File: src/rtl/adder_bist_ctrl.sv
// BIST sweep of every {cin,x,y} vector into a combinational adder, checked against a golden sum.
// Each vector takes SETTLE+1 cycles; there is no backpressure, and start is ignored while busy.
module adder_bist_ctrl #(
    parameter int WIDTH  = 4,
    parameter int SETTLE = 2,
    parameter int ERR_W  = 16
) (
    input  logic                 clk,
    input  logic                 rst,
    input  logic                 start,
    output logic [WIDTH-1:0]     x_out,
    output logic [WIDTH-1:0]     y_out,
    output logic                 cin_out,
    input  logic [WIDTH-1:0]     s_in,
    input  logic                 cout_in,
    output logic                 busy,
    output logic                 done,
    output logic                 pass,
    output logic [ERR_W-1:0]     err_count,
    output logic                 fail_valid,
    output logic [2*WIDTH:0]     fail_vec
);
    localparam int IDX_W = 2*WIDTH + 1;
    localparam int SET_W = (SETTLE > 1) ? $clog2(SETTLE) : 1;

    typedef enum logic [1:0] {IDLE, APPLY, CHECK, DONE} state_t;

    state_t             state;
    logic [IDX_W-1:0]   idx;
    logic [SET_W-1:0]   settle;
    logic [WIDTH:0]     golden;
    logic               mismatch;
    logic [ERR_W-1:0]   err_next;

    assign cin_out = idx[IDX_W-1];
    assign x_out   = idx[IDX_W-2:WIDTH];
    assign y_out   = idx[WIDTH-1:0];

    // Case-inequality so an X/Z from a broken adder is scored as a failure.
    always_comb begin
        golden   = {1'b0, x_out} + {1'b0, y_out} + {{WIDTH{1'b0}}, cin_out};
        mismatch = ({cout_in, s_in} !== golden);
        err_next = err_count;
        if (mismatch && !(&err_count))
            err_next = err_count + ERR_W'(1);
    end

    always_ff @(posedge clk) begin
        if (rst) begin
            state      <= IDLE;
            idx        <= '0;
            settle     <= '0;
            busy       <= 1'b0;
            done       <= 1'b0;
            pass       <= 1'b0;
            err_count  <= '0;
            fail_valid <= 1'b0;
            fail_vec   <= '0;
        end else begin
            case (state)
                IDLE, DONE: begin
                    if (start) begin
                        idx        <= '0;
                        settle     <= '0;
                        err_count  <= '0;
                        fail_valid <= 1'b0;
                        fail_vec   <= '0;
                        done       <= 1'b0;
                        pass       <= 1'b0;
                        busy       <= 1'b1;
                        state      <= APPLY;
                    end
                end
                APPLY: begin
                    if (settle == SET_W'(SETTLE - 1)) begin
                        settle <= '0;
                        state  <= CHECK;
                    end else begin
                        settle <= settle + SET_W'(1);
                    end
                end
                CHECK: begin
                    err_count <= err_next;
                    if (mismatch && !fail_valid) begin
                        fail_vec   <= idx;
                        fail_valid <= 1'b1;
                    end
                    // Stop on the last vector rather than wrapping idx.
                    if (&idx) begin
                        busy  <= 1'b0;
                        done  <= 1'b1;
                        pass  <= (err_next == '0);
                        state <= DONE;
                    end else begin
                        idx   <= idx + IDX_W'(1);
                        state <= APPLY;
                    end
                end
                default: state <= IDLE;
            endcase
        end
    end
endmodule

File: config.mk
export PLATFORM = asap7
export DESIGN_NAME = adder_bist_ctrl
export DESIGN_NICKNAME = d
export VERILOG_FILES = /design/src/rtl/adder_bist_ctrl.sv
export SDC_FILE = /design/constraint.sdc
export NUM_CORES = 1
export LEC_CHECK = 0
export ABC_CLOCK_PERIOD_IN_PS = 580
export BUFFER_PORTS_ARGS = -buffer_cell BUFx2_ASAP7_75t_R
export CAP_MARGIN = 20
export CORE_ASPECT_RATIO = 1.75
export CORE_UTILIZATION = 50
export CORNER = TC
export CTS_CLUSTER_SIZE = 30
export DETAILED_ROUTE_END_ITERATION = 8
export PLACE_DENSITY = 0.84
export SLEW_MARGIN = 20
export SYNTH_ARGS = -nofsm -noshare
export SYNTH_HDL_FRONTEND = slang
export SYNTH_SLANG_ARGS = --single-unit
File: constraint.sdc
# times in ps, capacitances in fF
create_clock -name clk -period 580 [get_ports clk]
set_input_delay 58 -clock clk [delete_from_list [all_inputs] [get_ports clk]]
set_output_delay 58 -clock clk [all_outputs]
set_load 0.5 [all_outputs]
File: asap7_excerpts/config.mk
# Excerpt of asap7/config.mk
# The design's config.mk overrides what is set with ?=.
export DONT_USE_CELLS          = *x1p*_ASAP7* *xp*_ASAP7*
export DONT_USE_CELLS          += SDF* ICG*
export PLACE_DENSITY ?= 0.60
export MIN_ROUTING_LAYER       ?= M2
export MIN_CLK_ROUTING_LAYER   ?= M4
export MAX_ROUTING_LAYER       ?= M7
File: asap7_excerpts/tech.lef
# Excerpt of asap7/lef/asap7_tech_1x_201209.lef
LAYER M1
  TYPE ROUTING ;
  DIRECTION VERTICAL ;
  PITCH 0.036 ;
  WIDTH 0.018 ;
END M1
LAYER M2
  TYPE ROUTING ;
  DIRECTION HORIZONTAL ;
  WIDTH 0.018 ;
  PITCH 0.045 0.036 ;
END M2
LAYER M3
  TYPE ROUTING ;
  DIRECTION VERTICAL ;
  PITCH 0.036 ;
  WIDTH 0.018 ;
END M3
LAYER M4
  TYPE ROUTING ;
  DIRECTION HORIZONTAL ;
  PITCH 0.048 ;
  WIDTH 0.024 ;
END M4
LAYER M5
  TYPE ROUTING ;
  DIRECTION VERTICAL ;
  PITCH 0.048 ;
  WIDTH 0.024 ;
END M5
LAYER M6
  TYPE ROUTING ;
  DIRECTION HORIZONTAL ;
  PITCH 0.064 ;
  WIDTH 0.032 ;
END M6
LAYER M7
  TYPE ROUTING ;
  DIRECTION VERTICAL ;
  PITCH 0.064 ;
  WIDTH 0.032 ;
  TYPE ROUTING ;
  DIRECTION VERTICAL ;
END M7
# Excerpt of asap7/lef/asap7sc7p5t_28_R_1x_220121a.lef
SITE asap7sc7p5t
  CLASS CORE ;
  SIZE 0.054 BY 0.270 ;
END asap7sc7p5t
File: asap7_excerpts/setRC.tcl
# Excerpt of asap7/setRC.tcl
# kohm/um and fF/um, for estimates until the routed wires are extracted.
set_layer_rc -layer M2 -resistance 4.62311E-02 -capacitance 1.84542E-01
set_layer_rc -layer M3 -resistance 3.63251E-02 -capacitance 1.53955E-01
set_layer_rc -layer M4 -resistance 2.03083E-02 -capacitance 1.89434E-01
set_layer_rc -layer M5 -resistance 1.93005E-02 -capacitance 1.71593E-01
set_layer_rc -layer M6 -resistance 1.18619E-02 -capacitance 1.76146E-01
set_layer_rc -layer M7 -resistance 1.25311E-02 -capacitance 1.47030E-01
set_wire_rc -signal -resistance 3.23151E-02 -capacitance 1.73323E-01
set_wire_rc -clock -resistance 5.13971E-02 -capacitance 1.44549E-01
File: asap7_excerpts/cells.lib
/* Parts of the Liberty data used for synthesis and timing (excerpt, values as in the source). It
   holds, for a selection of cell families, the type with the most total area after synthesis of the
   first run. Some cells of the worst setup path after synthesis of the first run are included. Some
   of that path's arcs have their delay table, with only the index points near the path's slews and
   loads. Of an arc's conditions, only those that set its delay on the path are kept. All files have
   the units and conditions of the first. Other cells, attributes and tables are omitted. */
/* asap7/lib/NLDM/asap7sc7p5t_AO_RVT_TT_nldm_211120.lib.gz */
library (asap7sc7p5t_AO_RVT_TT_nldm_211120) {
  delay_model : table_lookup;
  capacitive_load_unit (1,ff);
  leakage_power_unit : "1pW";
  time_unit : "1ps";
  voltage_unit : "1V";
  input_threshold_pct_fall : 50;
  input_threshold_pct_rise : 50;
  nom_temperature : 25;
  nom_voltage : 0.7;
  output_threshold_pct_fall : 50;
  output_threshold_pct_rise : 50;
  slew_lower_threshold_pct_fall : 10;
  slew_lower_threshold_pct_rise : 10;
  slew_upper_threshold_pct_fall : 90;
  slew_upper_threshold_pct_rise : 90;
  operating_conditions (PVT_0P7V_25C) {
    process : 1;
    temperature : 25;
    voltage : 0.7;
  }
  lu_table_template (delay_template_7x7_x1) {
    variable_1 : input_net_transition;
    variable_2 : total_output_net_capacitance;
  }
  cell (AO211x2_ASAP7_75t_R) {
    area : 0.23328;
    pin (Y) {
      direction : output;
      function : "(A1 * A2) + (B) + (C)";
      timing () {
        related_pin : "A1";
        timing_sense : positive_unate;
        timing_type : combinational;
        cell_rise (delay_template_7x7_x1) {
          index_1 ("10, 20, 40, 80");
          index_2 ("1.44, 2.88");
          values ( \
            "28.5123, 32.4394", \
            "31.5624, 35.4667", \
            "38.0272, 41.8982", \
            "47.8781, 51.8491" \
          );
        }
      }
    }
    pin (A1) {
      direction : input;
      capacitance : 0.904652;
    }
    pin (A2) {
      direction : input;
      capacitance : 0.85239;
    }
    pin (B) {
      direction : input;
      capacitance : 0.820134;
    }
    pin (C) {
      direction : input;
      capacitance : 0.859869;
    }
  }
}
/* asap7/lib/NLDM/asap7sc7p5t_INVBUF_RVT_TT_nldm_220122.lib.gz */
library (asap7sc7p5t_INVBUF_RVT_TT_nldm_211120) {
  lu_table_template (delay_template_7x7_x1) {
    variable_1 : input_net_transition;
    variable_2 : total_output_net_capacitance;
  }
  cell (BUFx6f_ASAP7_75t_R) {
    area : 0.1458;
    pin (Y) {
      direction : output;
      function : "A";
      timing () {
        related_pin : "A";
        timing_sense : positive_unate;
        timing_type : combinational;
        cell_fall (delay_template_7x7_x1) {
          index_1 ("10, 20, 40");
          index_2 ("2.88, 5.76, 11.52");
          values ( \
            "17.6858, 19.9362, 23.7036", \
            "21.2604, 23.4789, 27.2467", \
            "27.2737, 29.6023, 33.501" \
          );
        }
      }
    }
    pin (A) {
      direction : input;
      capacitance : 1.20287;
    }
  }
  cell (INVx1_ASAP7_75t_R) {
    area : 0.04374;
    leakage_power () {
      value : 51.1588;
    }
    pin (Y) {
      direction : output;
      function : "!A";
      timing () {
        related_pin : "A";
        timing_sense : negative_unate;
        timing_type : combinational;
        cell_fall (delay_template_7x7_x1) {
          index_1 ("40, 80");
          index_2 ("2.88, 5.76, 11.52");
          values ( \
            "24.5832, 35.049, 53.655", \
            "33.1966, 47.1425, 68.0362" \
          );
        }
      }
    }
    pin (A) {
      direction : input;
      capacitance : 0.619928;
    }
  }
}
/* asap7/lib/NLDM/asap7sc7p5t_OA_RVT_TT_nldm_211120.lib.gz */
library (asap7sc7p5t_OA_RVT_TT_nldm_211120) {
  cell (OA21x2_ASAP7_75t_R) {
    area : 0.10206;
    leakage_power () {
      value : 177.822;
    }
    pin (Y) {
      direction : output;
      function : "(A1 * B) + (A2 * B)";
    }
    pin (A1) {
      direction : input;
      capacitance : 0.554684;
    }
    pin (A2) {
      direction : input;
      capacitance : 0.584891;
    }
    pin (B) {
      direction : input;
      capacitance : 0.572654;
    }
  }
}
/* asap7/lib/NLDM/asap7sc7p5t_SEQ_RVT_TT_nldm_220123.lib */
library (asap7sc7p5t_SEQ_RVT_TT_nldm_220123) {
  cell (DFFHQNx1_ASAP7_75t_R) {
    area : 0.2916;
    leakage_power () {
      value : 229.737;
    }
    pin (QN) {
      direction : output;
      function : "IQN";
    }
    pin (CLK) {
      direction : input;
      capacitance : 0.474736;
    }
    pin (D) {
      direction : input;
      capacitance : 0.558822;
    }
    ff (IQN,IQNN) {
      clocked_on : "CLK";
      next_state : "!D";
    }
  }
}
/* asap7/lib/NLDM/asap7sc7p5t_SIMPLE_RVT_TT_nldm_211120.lib.gz */
library (asap7sc7p5t_SIMPLE_RVT_TT_nldm_211120) {
  lu_table_template (delay_template_7x7_x1) {
    variable_1 : input_net_transition;
    variable_2 : total_output_net_capacitance;
  }
  cell (AND2x2_ASAP7_75t_R) {
    area : 0.08748;
    leakage_power () {
      value : 149.786;
    }
    pin (Y) {
      direction : output;
      function : "(A * B)";
    }
    pin (A) {
      direction : input;
      capacitance : 0.483326;
    }
    pin (B) {
      direction : input;
      capacitance : 0.526322;
    }
  }
  cell (AND5x1_ASAP7_75t_R) {
    area : 0.11664;
    pin (Y) {
      direction : output;
      function : "(A * B * C * D * E)";
      timing () {
        related_pin : "D";
        timing_sense : positive_unate;
        timing_type : combinational;
        cell_rise (delay_template_7x7_x1) {
          index_1 ("5, 10, 20");
          index_2 ("5.76, 11.52");
          values ( \
            "60.1439, 83.6733", \
            "61.2407, 84.7712", \
            "63.0427, 86.5839" \
          );
        }
      }
    }
    pin (A) {
      direction : input;
      capacitance : 0.515454;
    }
    pin (B) {
      direction : input;
      capacitance : 0.467662;
    }
    pin (C) {
      direction : input;
      capacitance : 0.466734;
    }
    pin (D) {
      direction : input;
      capacitance : 0.468173;
    }
    pin (E) {
      direction : input;
      capacitance : 0.505024;
    }
  }
  cell (FAx1_ASAP7_75t_R) {
    area : 0.20412;
    pin (CON) {
      direction : output;
      function : "(!A * !B) + (!A * !CI) + (!B * !CI)";
      timing () {
        related_pin : "B";
        timing_sense : negative_unate;
        timing_type : combinational;
        when : "(!A * CI)";
        cell_rise (delay_template_7x7_x1) {
          index_1 ("20, 40, 80");
          index_2 ("0.72, 1.44, 2.88, 5.76");
          values ( \
            "25.1712, 31.0582, 42.4856, 65.0766", \
            "31.3969, 37.3889, 48.8179, 71.462", \
            "40.8673, 48.7859, 62.1696, 84.9943" \
          );
        }
      }
    }
    pin (SN) {
      direction : output;
      function : "(A * B * !CI) + (A * !B * CI) + (!A * B * CI) + (!A * !B * !CI)";
    }
    pin (A) {
      direction : input;
      capacitance : 1.82696;
    }
    pin (B) {
      direction : input;
      capacitance : 1.99671;
    }
    pin (CI) {
      direction : input;
      capacitance : 1.49446;
    }
  }
  cell (NAND2x1_ASAP7_75t_R) {
    area : 0.08748;
    pin (Y) {
      direction : output;
      function : "(!A) + (!B)";
      timing () {
        related_pin : "A";
        timing_sense : negative_unate;
        timing_type : combinational;
        cell_rise (delay_template_7x7_x1) {
          index_1 ("10, 20");
          index_2 ("1.44, 2.88");
          values ( \
            "15.154, 20.9162", \
            "18.7545, 24.5881" \
          );
        }
      }
    }
    pin (A) {
      direction : input;
      capacitance : 0.990183;
    }
    pin (B) {
      direction : input;
      capacitance : 0.990331;
    }
  }
  cell (OR4x1_ASAP7_75t_R) {
    area : 0.10206;
    pin (Y) {
      direction : output;
      function : "(A) + (B) + (C) + (D)";
      timing () {
        related_pin : "D";
        timing_sense : positive_unate;
        timing_type : combinational;
        cell_fall (delay_template_7x7_x1) {
          index_1 ("5, 10, 20");
          index_2 ("1.44, 2.88, 5.76");
          values ( \
            "40.7448, 47.3437, 58.3922", \
            "41.7428, 48.3407, 59.393", \
            "43.6281, 50.2253, 61.2706" \
          );
        }
      }
    }
    pin (A) {
      direction : input;
      capacitance : 0.596175;
    }
    pin (B) {
      direction : input;
      capacitance : 0.551855;
    }
    pin (C) {
      direction : input;
      capacitance : 0.547777;
    }
    pin (D) {
      direction : input;
      capacitance : 0.567232;
    }
  }
}
; Cells and area after synthesis of the first run, for the excerpt's cell types
[synth_cell_usage]
columns = cell_type, count, total_area_um2
row1 = DFFHQNx1, 41, 11.956
row2 = INVx1, 47, 2.056
row3 = AND2x2, 19, 1.662
row4 = OA21x2, 16, 1.633
row5 = OR4x1, 11, 1.123
row6 = NAND2x1, 12, 1.050
row7 = BUFx6f, 5, 0.729
row8 = FAx1, 2, 0.408
row9 = AND5x1, 2, 0.233
row10 = AO211x2, 1, 0.233
row11 = other types (30), 159, 17.627
row12 = all cells, 315, 38.710

; Worst setup path after synthesis of the first run, arc by arc
; Ideal clock, no wire load.
[synth_path_start]
path_kind = reg2reg
launch_clock_arrival_ps = 0.0
[synth_arcs]
columns = cell_type, pins, edge_in_out, input_transition_ps, output_load_fF, cell_delay_ps, out_arrival_ps
row1 = DFFHQNx1, CLK->QN, rise->rise, 0.0, 3.36, 60.2, 60.2
row2 = INVx1, A->Y, rise->fall, 41.1, 4.15, 29.5, 89.7
row3 = FAx1, B->CON, fall->rise, 35.5, 2.45, 44.0, 133.7
row4 = FAx1, CI->CON, rise->fall, 63.8, 1.54, 35.8, 169.4
row5 = XOR2x2, A->Y, fall->rise, 43.3, 0.97, 41.6, 211.0
row6 = XNOR2x2, A->Y, rise->fall, 11.4, 1.90, 37.0, 248.1
row7 = OR3x1, A->Y, fall->fall, 13.6, 0.57, 27.1, 275.1
row8 = OR4x1, D->Y, fall->fall, 10.9, 2.28, 45.8, 320.9
row9 = BUFx6f, A->Y, fall->fall, 24.8, 7.44, 26.1, 347.0
row10 = NAND2x1, A->Y, fall->rise, 13.5, 2.09, 19.0, 366.0
row11 = AO211x2, A1->Y, rise->rise, 26.4, 0.47, 31.0, 397.0
row12 = AND5x1, D->Y, rise->rise, 9.3, 0.57, 39.9, 436.9
row13 = AO21x2, A2->Y, rise->rise, 15.5, 0.56, 21.3, 458.1
[synth_capture]
arrival_ps = 458.1
required_time_ps = 562.9
slack_ps = 104.8

==> results of run 1 <==
==> cells in the mapped netlist, types with 4 or more instances <==
cell type / n
OR2x2: 8
NAND2x1: 12
OR3x1: 11
OA211x2: 4
BUFx2: 11
OAI22x1: 9
AOI21x1: 11
BUFx6f: 5
OA21x2: 16
AND3x1: 18
AO21x1: 18
NOR2x1: 12
AND2x2: 19
XNOR2x2: 6
INVx1: 47
DFFHQNx1: 41
OAI21x1: 8
MAJx2: 5
OR4x1: 11
XOR2x2: 5
AND4x1: 5
==> stage by stage <==
stage | total power [mW] | cell area (um^2) | setup slack (ps) | hold WS, ps | instances
after floorplan | 0.114 | 38.7 | 105 | 54.1 | 315
after global placement | 0.117 | 42.7 | 67.4 | 61.7 | 426
after detailed placement | 0.117 | 42.7 | 59.5 | 61.8 | 426
after CTS | 0.180 | 43.9 | 56.5 | 37.6 | 434
after global routing | 0.183 | 43.9 | 32.5 | 39.1 | 434
final | 0.179 | 43.9 | 51.4 | 40.1 | 434
==> layout make-up <==
| cell class | instances | area (um^2) |
|---|---|---|
| clock buffer | 6 | 0.948 |
| clock inverter | 2 | 0.175 |
| fill | 402 | 30.9 |
| inverter | 47 | 2.06 |
| multi-input combinational | 208 | 22.9 |
| sequential | 41 | 12.0 |
| tap | 84 | 2.45 |
| timing repair buffer | 46 | 3.37 |
==> cell families (layout without fill, tap and decap cells) <==
kind of cell	Yosys count	after routing	share of synthesized area (%)
AOI/OAI and AO/OA	78	78	23.8
xor gates and xnor gates	14	14	5.91
adders and majority gates	7	7	2.75
buffers and inverters	66	101	9.94
DFF	41	41	30.9
and+or+nand+nor	109	109	26.7
==> worst max-delay path: cells and delay by family, from the launching register on <==
kind / cells / cell delay [ps]
buffers and inverters: 2 / 68
xor gates and xnor gates: 2 / 81
AOI/OAI and AO/OA: 1 / 23
and+or+nand+nor: 5 / 180
DFF: 1 / 70
adders and majority gates: 2 / 90
==> per-layer routing <==
| layer | share of wire, % | vias to the layer above | global-route usage [%] | wire [um] |
|---|---|---|---|---|
| M1 | - | 1134 | - | - |
| M2 | 31 | 1559 | 14.6 | 245 |
| M6 | 0 | 0 | 0 | 0 |
| M3 | 58 | 125 | 20.7 | 454 |
| M7 | 0 | - | 0 | 0 |
| M4 | 7.3 | 32 | 2.31 | 57 |
| M5 | 3.2 | 0 | 2.70 | 25 |
==> registers in the layout, indices dropped and copies added (netlist names) <==
register    count
settle          1
err_count      16
state           2
fail_vec        9
done            1
idx             9
pass            1
busy            1
fail_valid      1
==> power breakdown <==
part / leakage (nW) / total, mW / internal, mW / switching (mW)
sequential: 9.00 / 0.0874 / 0.0853 / 0.00212
clock: 1.52 / 0.0657 / 0.0346 / 0.0312
combinational: 30.5 / 0.0262 / 0.0104 / 0.0158
total: 41.0 / 0.179 / 0.130 / 0.0491
==> cell usage in the layout (no fill, tap or decap), drive strengths merged, types with 3 or more instances in the layout <==
| cell | synthesis | layout |
|---|---|---|
| AND2 | 19 | 19 |
| AND3 | 18 | 18 |
| AND4 | 5 | 5 |
| AO21 | 19 | 19 |
| AOI21 | 11 | 11 |
| AOI211 | 3 | 3 |
| BUF | 19 | 52 |
| DFFHQN | 41 | 41 |
| INV | 47 | 49 |
| MAJ | 5 | 5 |
| NAND2 | 13 | 13 |
| NOR2 | 12 | 12 |
| OA21 | 16 | 16 |
| OA211 | 4 | 4 |
| OAI21 | 8 | 8 |
| OAI22 | 9 | 9 |
| OR2 | 9 | 9 |
| OR3 | 11 | 11 |
| OR4 | 14 | 14 |
| XNOR2 | 9 | 9 |
| XOR2 | 5 | 5 |
==> worst max path at each step <==
stage / cells after the start / slack, ps / to
CTS: 12 / 57 / err_count[8]
detailed placement: 12 / 59 / err_count[8]
global route: 12 / 32 / err_count[8]
finish: 12 / 51 / err_count[8]
floorplan: 12 / 105 / pass
global placement: 12 / 67 / err_count[8]
==> results.md, run 1 <==
* Core area at 74.7 um^2
* Die area at about 120 um^2
* H-tree depth at 2
* Crit-path max cell delay at 73 ps
* Final setup TNS at 0 ps
* Largest cells by area after synthesis: DFFHQNx1 (31%), INVx1 (5.3%), AND2x2 (4.3%), OA21x2 (4.2%), AND3x1 (4.1%)
* YS warnings at 1
* First-pass GRT wire length at 1280 um
* Cts bufs inserted at 5
* Critical-path cell list: INVx1 -> FAx1 -> FAx1 -> XOR2x2 -> XNOR2x2 -> OR3x1 -> OR4x1 -> NAND2x1 -> BUFx3 -> OR3x1 -> AOI211x1 -> NOR3x1
* Layout cell share with drive strength beyond 1 at between 30% and 40%
* Top-area cell type share of the netlist area at 30.9%
* Reg-to-reg setup timing slack at 51 ps
* GRT Total Usage at under 10%
* Drt drc at 0
* Highest clock rate at 1890 MHz
* Detailed Route Iter0 Violations at 75
* Nets at roughly 360
* Crit start category: flop
* Worst setup path startpoint: idx[0]
* Hold/Removal Path Class: input pin to flop
* Pwr/cell area at 4090 nW/um^2
* Total overflow reported by the global router at 0
* Leakage at 41.0 nW
* Number of synthesized register bits at 41
* Row count at 42
* Worst Path Required at around 620 ps
* RSZ-0062 raised after global routing: false
* Vias per cell at 6.57
* Peak supply drop at 0.00130 V
* Aggregate routed wire length at 782 um
* Die outline height at 13.6 um
* Routed vias at 2850
* R2R depth at 12
* RePlAce Congestion at 0.551
* Vias in the first global route at 2780
* Crit Path Max Fanout at 12
* Area growth syn-to-layout at 13.3%
* Worst setup EP type: flop
* CTS sink count at 41
* Worst-path clk slew at approximately 26 ps
* Pre-antenna DRT Iters at 3
* Max-slew headroom at 57.2%
* Reg2reg start: idx[0]
* Post-Syn Area at 38.7 um^2
* N_diodes at 0
* Setup-failing EPs final at 0
* TritonCTS clock tree: done
* CP arrival at about 570 ps
* Io pins at 46
* Fin. Hold Viols at 0
* Avg WL per Cell at 1.80 um
* Worst hold start: rst
* Async SR Flop Fraction at 0%
* Final period utilization at 91.1%
* Period minus WS final at approximately 530 ps
* Post-Synthesis Cells at 315
* Post-route ant nets at 0
* Hold-critical path endpoint: err_count[2]
* Ys flop type: DFFHQNx1
* Root Driver: BUFx4
* Resized cells post-CTS at 0
* Distinct cells, synth at 40
* Syn nets at 325
* Mapped Avg Cell Area at 0.123 um^2
* Final Core Density at approximately three fifths
* Worst skew pair latency at about 58 ps
* Hold path cells at 2
* Worst Max-Slew Pin Slew at 137 ps
* Reg2Reg Capture Point: err_count[8]
* Post-detail-place hpwl at around 610 um
* Status: finished clean
* WS Path Type: flop to flop
* Cts hold-fix bufs at 0
* Max-cap violations at 0
* Initial core utilization at 51.8%
* Seq/Total Area, Yosys at 30.9%
* Slowest CP cell: OR4x1
* Setup repair bufs after CTS at 0
* Clk_skew at roughly 3.5 ps
* Port buffer count at 45
* Largest net degree at the start of global routing at 21
* Die width at 8.65 um
* Final Max Slew Viols at 0
* CTS Buffer Depth at 2
* Area leader, netlist: DFFHQNx1
Note: power is estimated with default switching activity, not from simulation.
==> run 2, diff against run 1 <==
Settings changed: BUFFER_PORTS_ARGS -buffer_cell BUFx2_ASAP7_75t_R to unset, DONT_BUFFER_PORTS set to 1, PLACE_DENSITY 0.84 to 0.79.
==> results.md, run 2 (same netlist as run 1, synthesis figures left out) <==
* Status: finished clean
* Clock power share at about a third
* Sw frac at 27.9%
* Crit Path Max Fanout at 12
* Setup-failing EPs final at 0
* Most frequent cells in the layout: INVx1 (47), DFFHQNx1 (41), AND2x2 (19), AND3x1 (18), AO21x1 (18)
* Final period utilization at between 90 and 100%
* Biggest register: err_count
* Highest clock rate at 1890 MHz
* WL M4 at 60 um
* Root Driver: BUFx4
* Critical-path cell list: INVx1 -> FAx1 -> FAx1 -> XOR2x2 -> XNOR2x2 -> OR3x1 -> OR4x1 -> NAND2x1 -> BUFx3 -> OR3x1 -> AOI211x1 -> NOR3x1
* Flop pwr share at 53.0%
* Peak supply drop at 0.00140 V
* H-tree depth at 2
* N_diodes at 0
* Final setup TNS at 0 ps
* Aggregate routed wire length at 782 um
* Initial core utilization at approximately 52%
* Reg-to-reg setup timing slack at 50 ps
* Max-cap violations at 0
* TritonCTS clock tree: done
* CP arrival at approximately 570 ps
* Worst-path clk slew at between 20 and 30 ps
* Crit start category: flop
* Sequential Area at 12.0 um^2
* Nets at 316
* Post-route ant nets at 0
* Vias in the first global route at 2572
* Row count at 42
* Final Max Slew Viols at 0
* Int Power at roughly 0.12 mW
* M2 WL at 245 um
* Leakage at around 35 nW
* Worst Max-Slew Pin Slew at 144 ps
* Reg2reg start: idx[0]
* Pre-antenna DRT Iters at 4
* Fin. Hold Viols at 0
* Post-detail-place hpwl at 595 um
* Io pins at 46
* Core area at 74.7 um^2
* Worst setup EP type: flop
* Clk_skew at 3.97 ps
* Detailed Route Iter0 Violations at 53
* Pwr/cell area at 4080 nW/um^2
* Period minus WS final at 530 ps
* Routed vias at ~2700
* Vias per cell at 6.98
* Cts bufs inserted at 5
* Largest regs: err_count: 16 flops, fail_vec: 9 flops, idx: 9 flops
* WS Path Type: flop to flop
* Crit-path max cell delay at 73 ps
* Resized cells post-CTS at 0
* Worst setup path startpoint: idx[0]
* Max-slew headroom at a little under three fifths
* M3 wire length at 445 um
* GRT Total Usage at 8.42%
* RSZ-0062 raised after global routing: false
* Hold/Removal Path Class: input pin to flop
* Slowest CP cell: OR4x1
* Multi-input gate area in the final layout at 22.9 um^2
* Worst hold start: rst
* Worst skew pair latency at 58 ps
* Cts hold-fix bufs at 1
* Area growth syn-to-layout at 4.56%
* Port buffer count at 0
* Worst Path Required at between 600 and 700 ps
* Total overflow reported by the global router at 0
* Filler Cell Count at between 400 and 500
* CTS sink count at 41
* CTS Buffer Depth at 2
* Die area at 118 um^2
* Comb pwr share at 14.9%
* Total power at between 0.15 and 0.2 mW
* Largest net degree at the start of global routing at 21
* First-pass GRT wire length at 1250 um
* Avg WL per Cell at roughly 2 um
* Drt drc at 0
* Net load switching power at 0.0461 mW
* RePlAce Congestion at 0.572
* Setup repair bufs after CTS at 0
* Largest register FFs at 16
* Die outline height at 13.6 um
* Die width at 8.65 um
* Commonest non-fill, non-tap cell in the layout: INVx1
* Layout cell share with drive strength beyond 1 at 27.0%
[run 2: cell types whose count changed in the layout (fill, tap and decap cells not counted), sizes merged]
cell  before  now
BUF       52    9
[run 2: stage by stage]
step,area (um^2),instances,hold WS [ps],util [%],setup WS (ps)
final,40.5,391,5.55,54.2,50.3
after floorplan,38.7,315,54.1,-,105
after detailed placement,39.5,382,54.3,52.9,56.5
after CTS,40.5,391,4.46,54.2,53.3
after global placement,39.5,382,54.0,52.9,64.4
after global routing,40.5,391,3.87,54.2,32.1
[run 2: routing by layer]
metal / track usage (%) / vias up / part of all wire, %
M5: 2.84 / 0 / 3.8
M6: 0 / 0 / 0
M2: 14.7 / 1509 / 31
M7: 0 / - / 0
M1: - / 1045 / -
M3: 20.2 / 136 / 57
M4: 2.72 / 39 / 7.7
[run 2: path summary, 6_finish.rpt]
path	end	cells after the start
max	err_count[8]	12
min	settle	2
max reg2reg	err_count[8]	12
min reg2reg	fail_valid	1
[run 2: cell type report]
cell class | instances | share of cell area [%]
multi-input combinational | 208 | 56.6
sequential | 41 | 29.5
tap | 84 | 6.05
inverter | 47 | 5.08
clock buffer | 6 | 1.77
timing repair buffer | 3 | 0.612
clock inverter | 2 | 0.360
[run 2: critical path, delay by kind of cell (launching register included)]
kind,cells,cell delay (ps)
AOI/OAI and AO/OA,1,22
xor gates and xnor gates,2,80
adders and majority gates,2,86
buffers and inverters,2,69
DFF,1,71
and+or+nand+nor,5,183
[run 2: power by group through the flow]
stage / clock, mW / combinational (mW) / sequential, mW
after floorplan: 0 / 0.0241 / 0.0901
after global placement: 0 / 0.0234 / 0.0911
after detailed placement: 0 / 0.0238 / 0.0911
after CTS: 0.0539 / 0.0244 / 0.0874
after global routing: 0.0559 / 0.0256 / 0.0876
final: 0.0531 / 0.0245 / 0.0874
==> run 3, diff against run 2 <==
Settings changed: ABC_CLOCK_PERIOD_IN_PS 580 to 480, BUFFER_PORTS_ARGS set to -buffer_cell BUFx2_ASAP7_75t_R, DONT_BUFFER_PORTS 1 to unset, PLACE_DENSITY 0.79 to 0.87.
Clock period 580 ps to 480 ps, I/O delays scaled along.
==> results.md, run 3 (same netlist as run 1, synthesis figures left out) <==
* Status: finished clean
* Initial core utilization at between 50% and 60%
* Max-cap violations at 0
* Reg-to-reg setup timing slack at 11 ps
* Cts bufs inserted at 5
* First-pass GRT wire length at around 1300 um
* CTS Buffer Depth at 2
* Layout cell share with drive strength beyond 1 at 38.5%
* Largest regs: err_count: 16 flops, fail_vec: 9 flops, idx: 9 flops
* Io pins at 46
* Drt drc at 0
* Largest net degree at the start of global routing at 20
* Worst-path clk slew at 26 ps
* Root Driver: BUFx4
* Max-slew headroom at between 60% and 70%
* Cell mode on critical path: FAx1
* Routed vias at 2898
* RePlAce Congestion at 0.565
* WS Path Type: flop to flop
* Die area at roughly 120 um^2
* Pwr/cell area at 4540 nW/um^2
* Highest clock rate at 2130 MHz
* Peak supply drop at 0.00189 V
* Avg WL per Cell at 1.78 um
* Most frequent cells in the layout: INVx1 (47), BUFx2 (45), DFFHQNx1 (41), AND2x2 (19)
* Final Max Slew Viols at 0
* Cell total after placement at about 440
* Row count at 42
* TritonCTS clock tree: done
* Port buffer count at between 40 and 50
* CTS sink count at just over 40
* Nets at 370
* Detailed Route Iter0 Violations at 50
* H-tree depth at 2
* Final setup TNS at 0 ps
* Post-detail-place hpwl at 622 um
* Critical-path cell list: INVx1 -> FAx1 -> FAx1 -> XOR2x2 -> XNOR2x2 -> OR3x1 -> OR4x1 -> BUFx6f -> NAND3x1 -> AO32x1 -> AND5x1 -> AO21x2
* Die outline height at 13.6 um
* Period minus WS final at ~470 ps
* Total overflow reported by the global router at 0
* Slowest CP cell: DFFHQNx1
* Total power at approximately 0.20 mW
* N_diodes at 0
* Crit Path Max Fanout at 11
* Commonest non-fill, non-tap cell in the layout: INVx1
* Final period utilization at a little over nine tenths
* Worst Max-Slew Pin Slew at 120 ps
* Worst skew pair latency at between 50 and 60 ps
* Vias in the first global route at 2732
* Fin. Hold Viols at 0
* Layout Cells excl Fill at 445
* Setup ws final at 10.9 ps
* Biggest register: err_count
* Post-route ant nets at 0
* Crit-path max cell delay at approximately 59 ps
* Area growth syn-to-layout at 15.9%
* Hold/Removal Path Class: input pin to flop
* Setup-failing EPs final at 0
* Worst setup EP type: flop
* DP Worst Slack at between 0.6 and 0.7 ps
* Cts hold-fix bufs at 0
* Vias per cell at 6.51
* CP arrival at 515 ps
* Core area at around 75 um^2
* Pre-antenna DRT Iters at 3
* Aggregate routed wire length at 792 um
* Worst Path Required at 526 ps
* Crit start category: flop
* Final Core Density at 60.0%
* Leakage at approximately 43 nW
* Die width at 8.65 um
* Largest register FFs at 16
* Clk_skew at 3.60 ps
* GRT Total Usage at 8.50%
==> run 3: worst paths after layout <==
kind / endpoint / startpoint / cells past startpoint
worst max-delay path: pass / idx[8] / 12
worst min-delay path: err_count[7] / rst / 2
worst max register to register: pass / idx[8] / 12
worst min register to register: fail_valid / fail_valid / 1
==> run 3: cell type report <==
cell class | count | area [um^2]
sequential | 41 | 12.0
clock inverter | 2 | 0.146
clock buffer | 6 | 0.714
timing repair buffer | 57 | 4.39
tap | 84 | 2.45
inverter | 47 | 2.06
fill | 417 | 29.9
multi-input combinational | 208 | 23.1
==> run 3: power breakdown <==
part / switching [mW] / total (mW) / internal, mW
combinational: 0.0199 / 0.0339 / 0.0140
clock: 0.0351 / 0.0644 / 0.0293
sequential: 0.00239 / 0.105 / 0.103
total: 0.0574 / 0.204 / 0.146
==> run 3: repair_timing <==
| item | in CTS | in global routing |
|---|---|---|
| setup buffers | 0 | 2 |
| endpoints found under the hold margin | 0 | 0 |
| endpoints found under the setup margin | 0 | 11 |
| resized for setup | 0 | 5 |
==> run 3: critical path, delay by kind of cell, from the launching register on <==
kind                       cells  cell delay (ps)
AOI/OAI and AO/OA              2               52
and+or+nand+nor                4              140
xor gates and xnor gates       2               80
buffers and inverters          2               49
adders and majority gates      2               75
DFF                            1               59
==> run 3: stage by stage <==
stage / hold slack [ps] / cell area (um^2)
6_report: 28.7 / 44.8
5_1_grt: 28.8 / 44.8
4_1_cts: 29.2 / 44.4
3_5_place_dp: 62.2 / 43.5
3_3_place_gp: 61.9 / 43.5
2_1_floorplan: 54.1 / 38.7
==> run 3: layer usage <==
metal	share of wire (%)	wire length, um	GRT usage [%]	vias up
M3	59	464	21.3	146
M1	-	-	-	1153
M2	30	239	14.0	1570
M7	0	0	0	-
M6	0	0	0	0
M5	4.0	32	3.39	0
M4	7.1	56	2.00	29
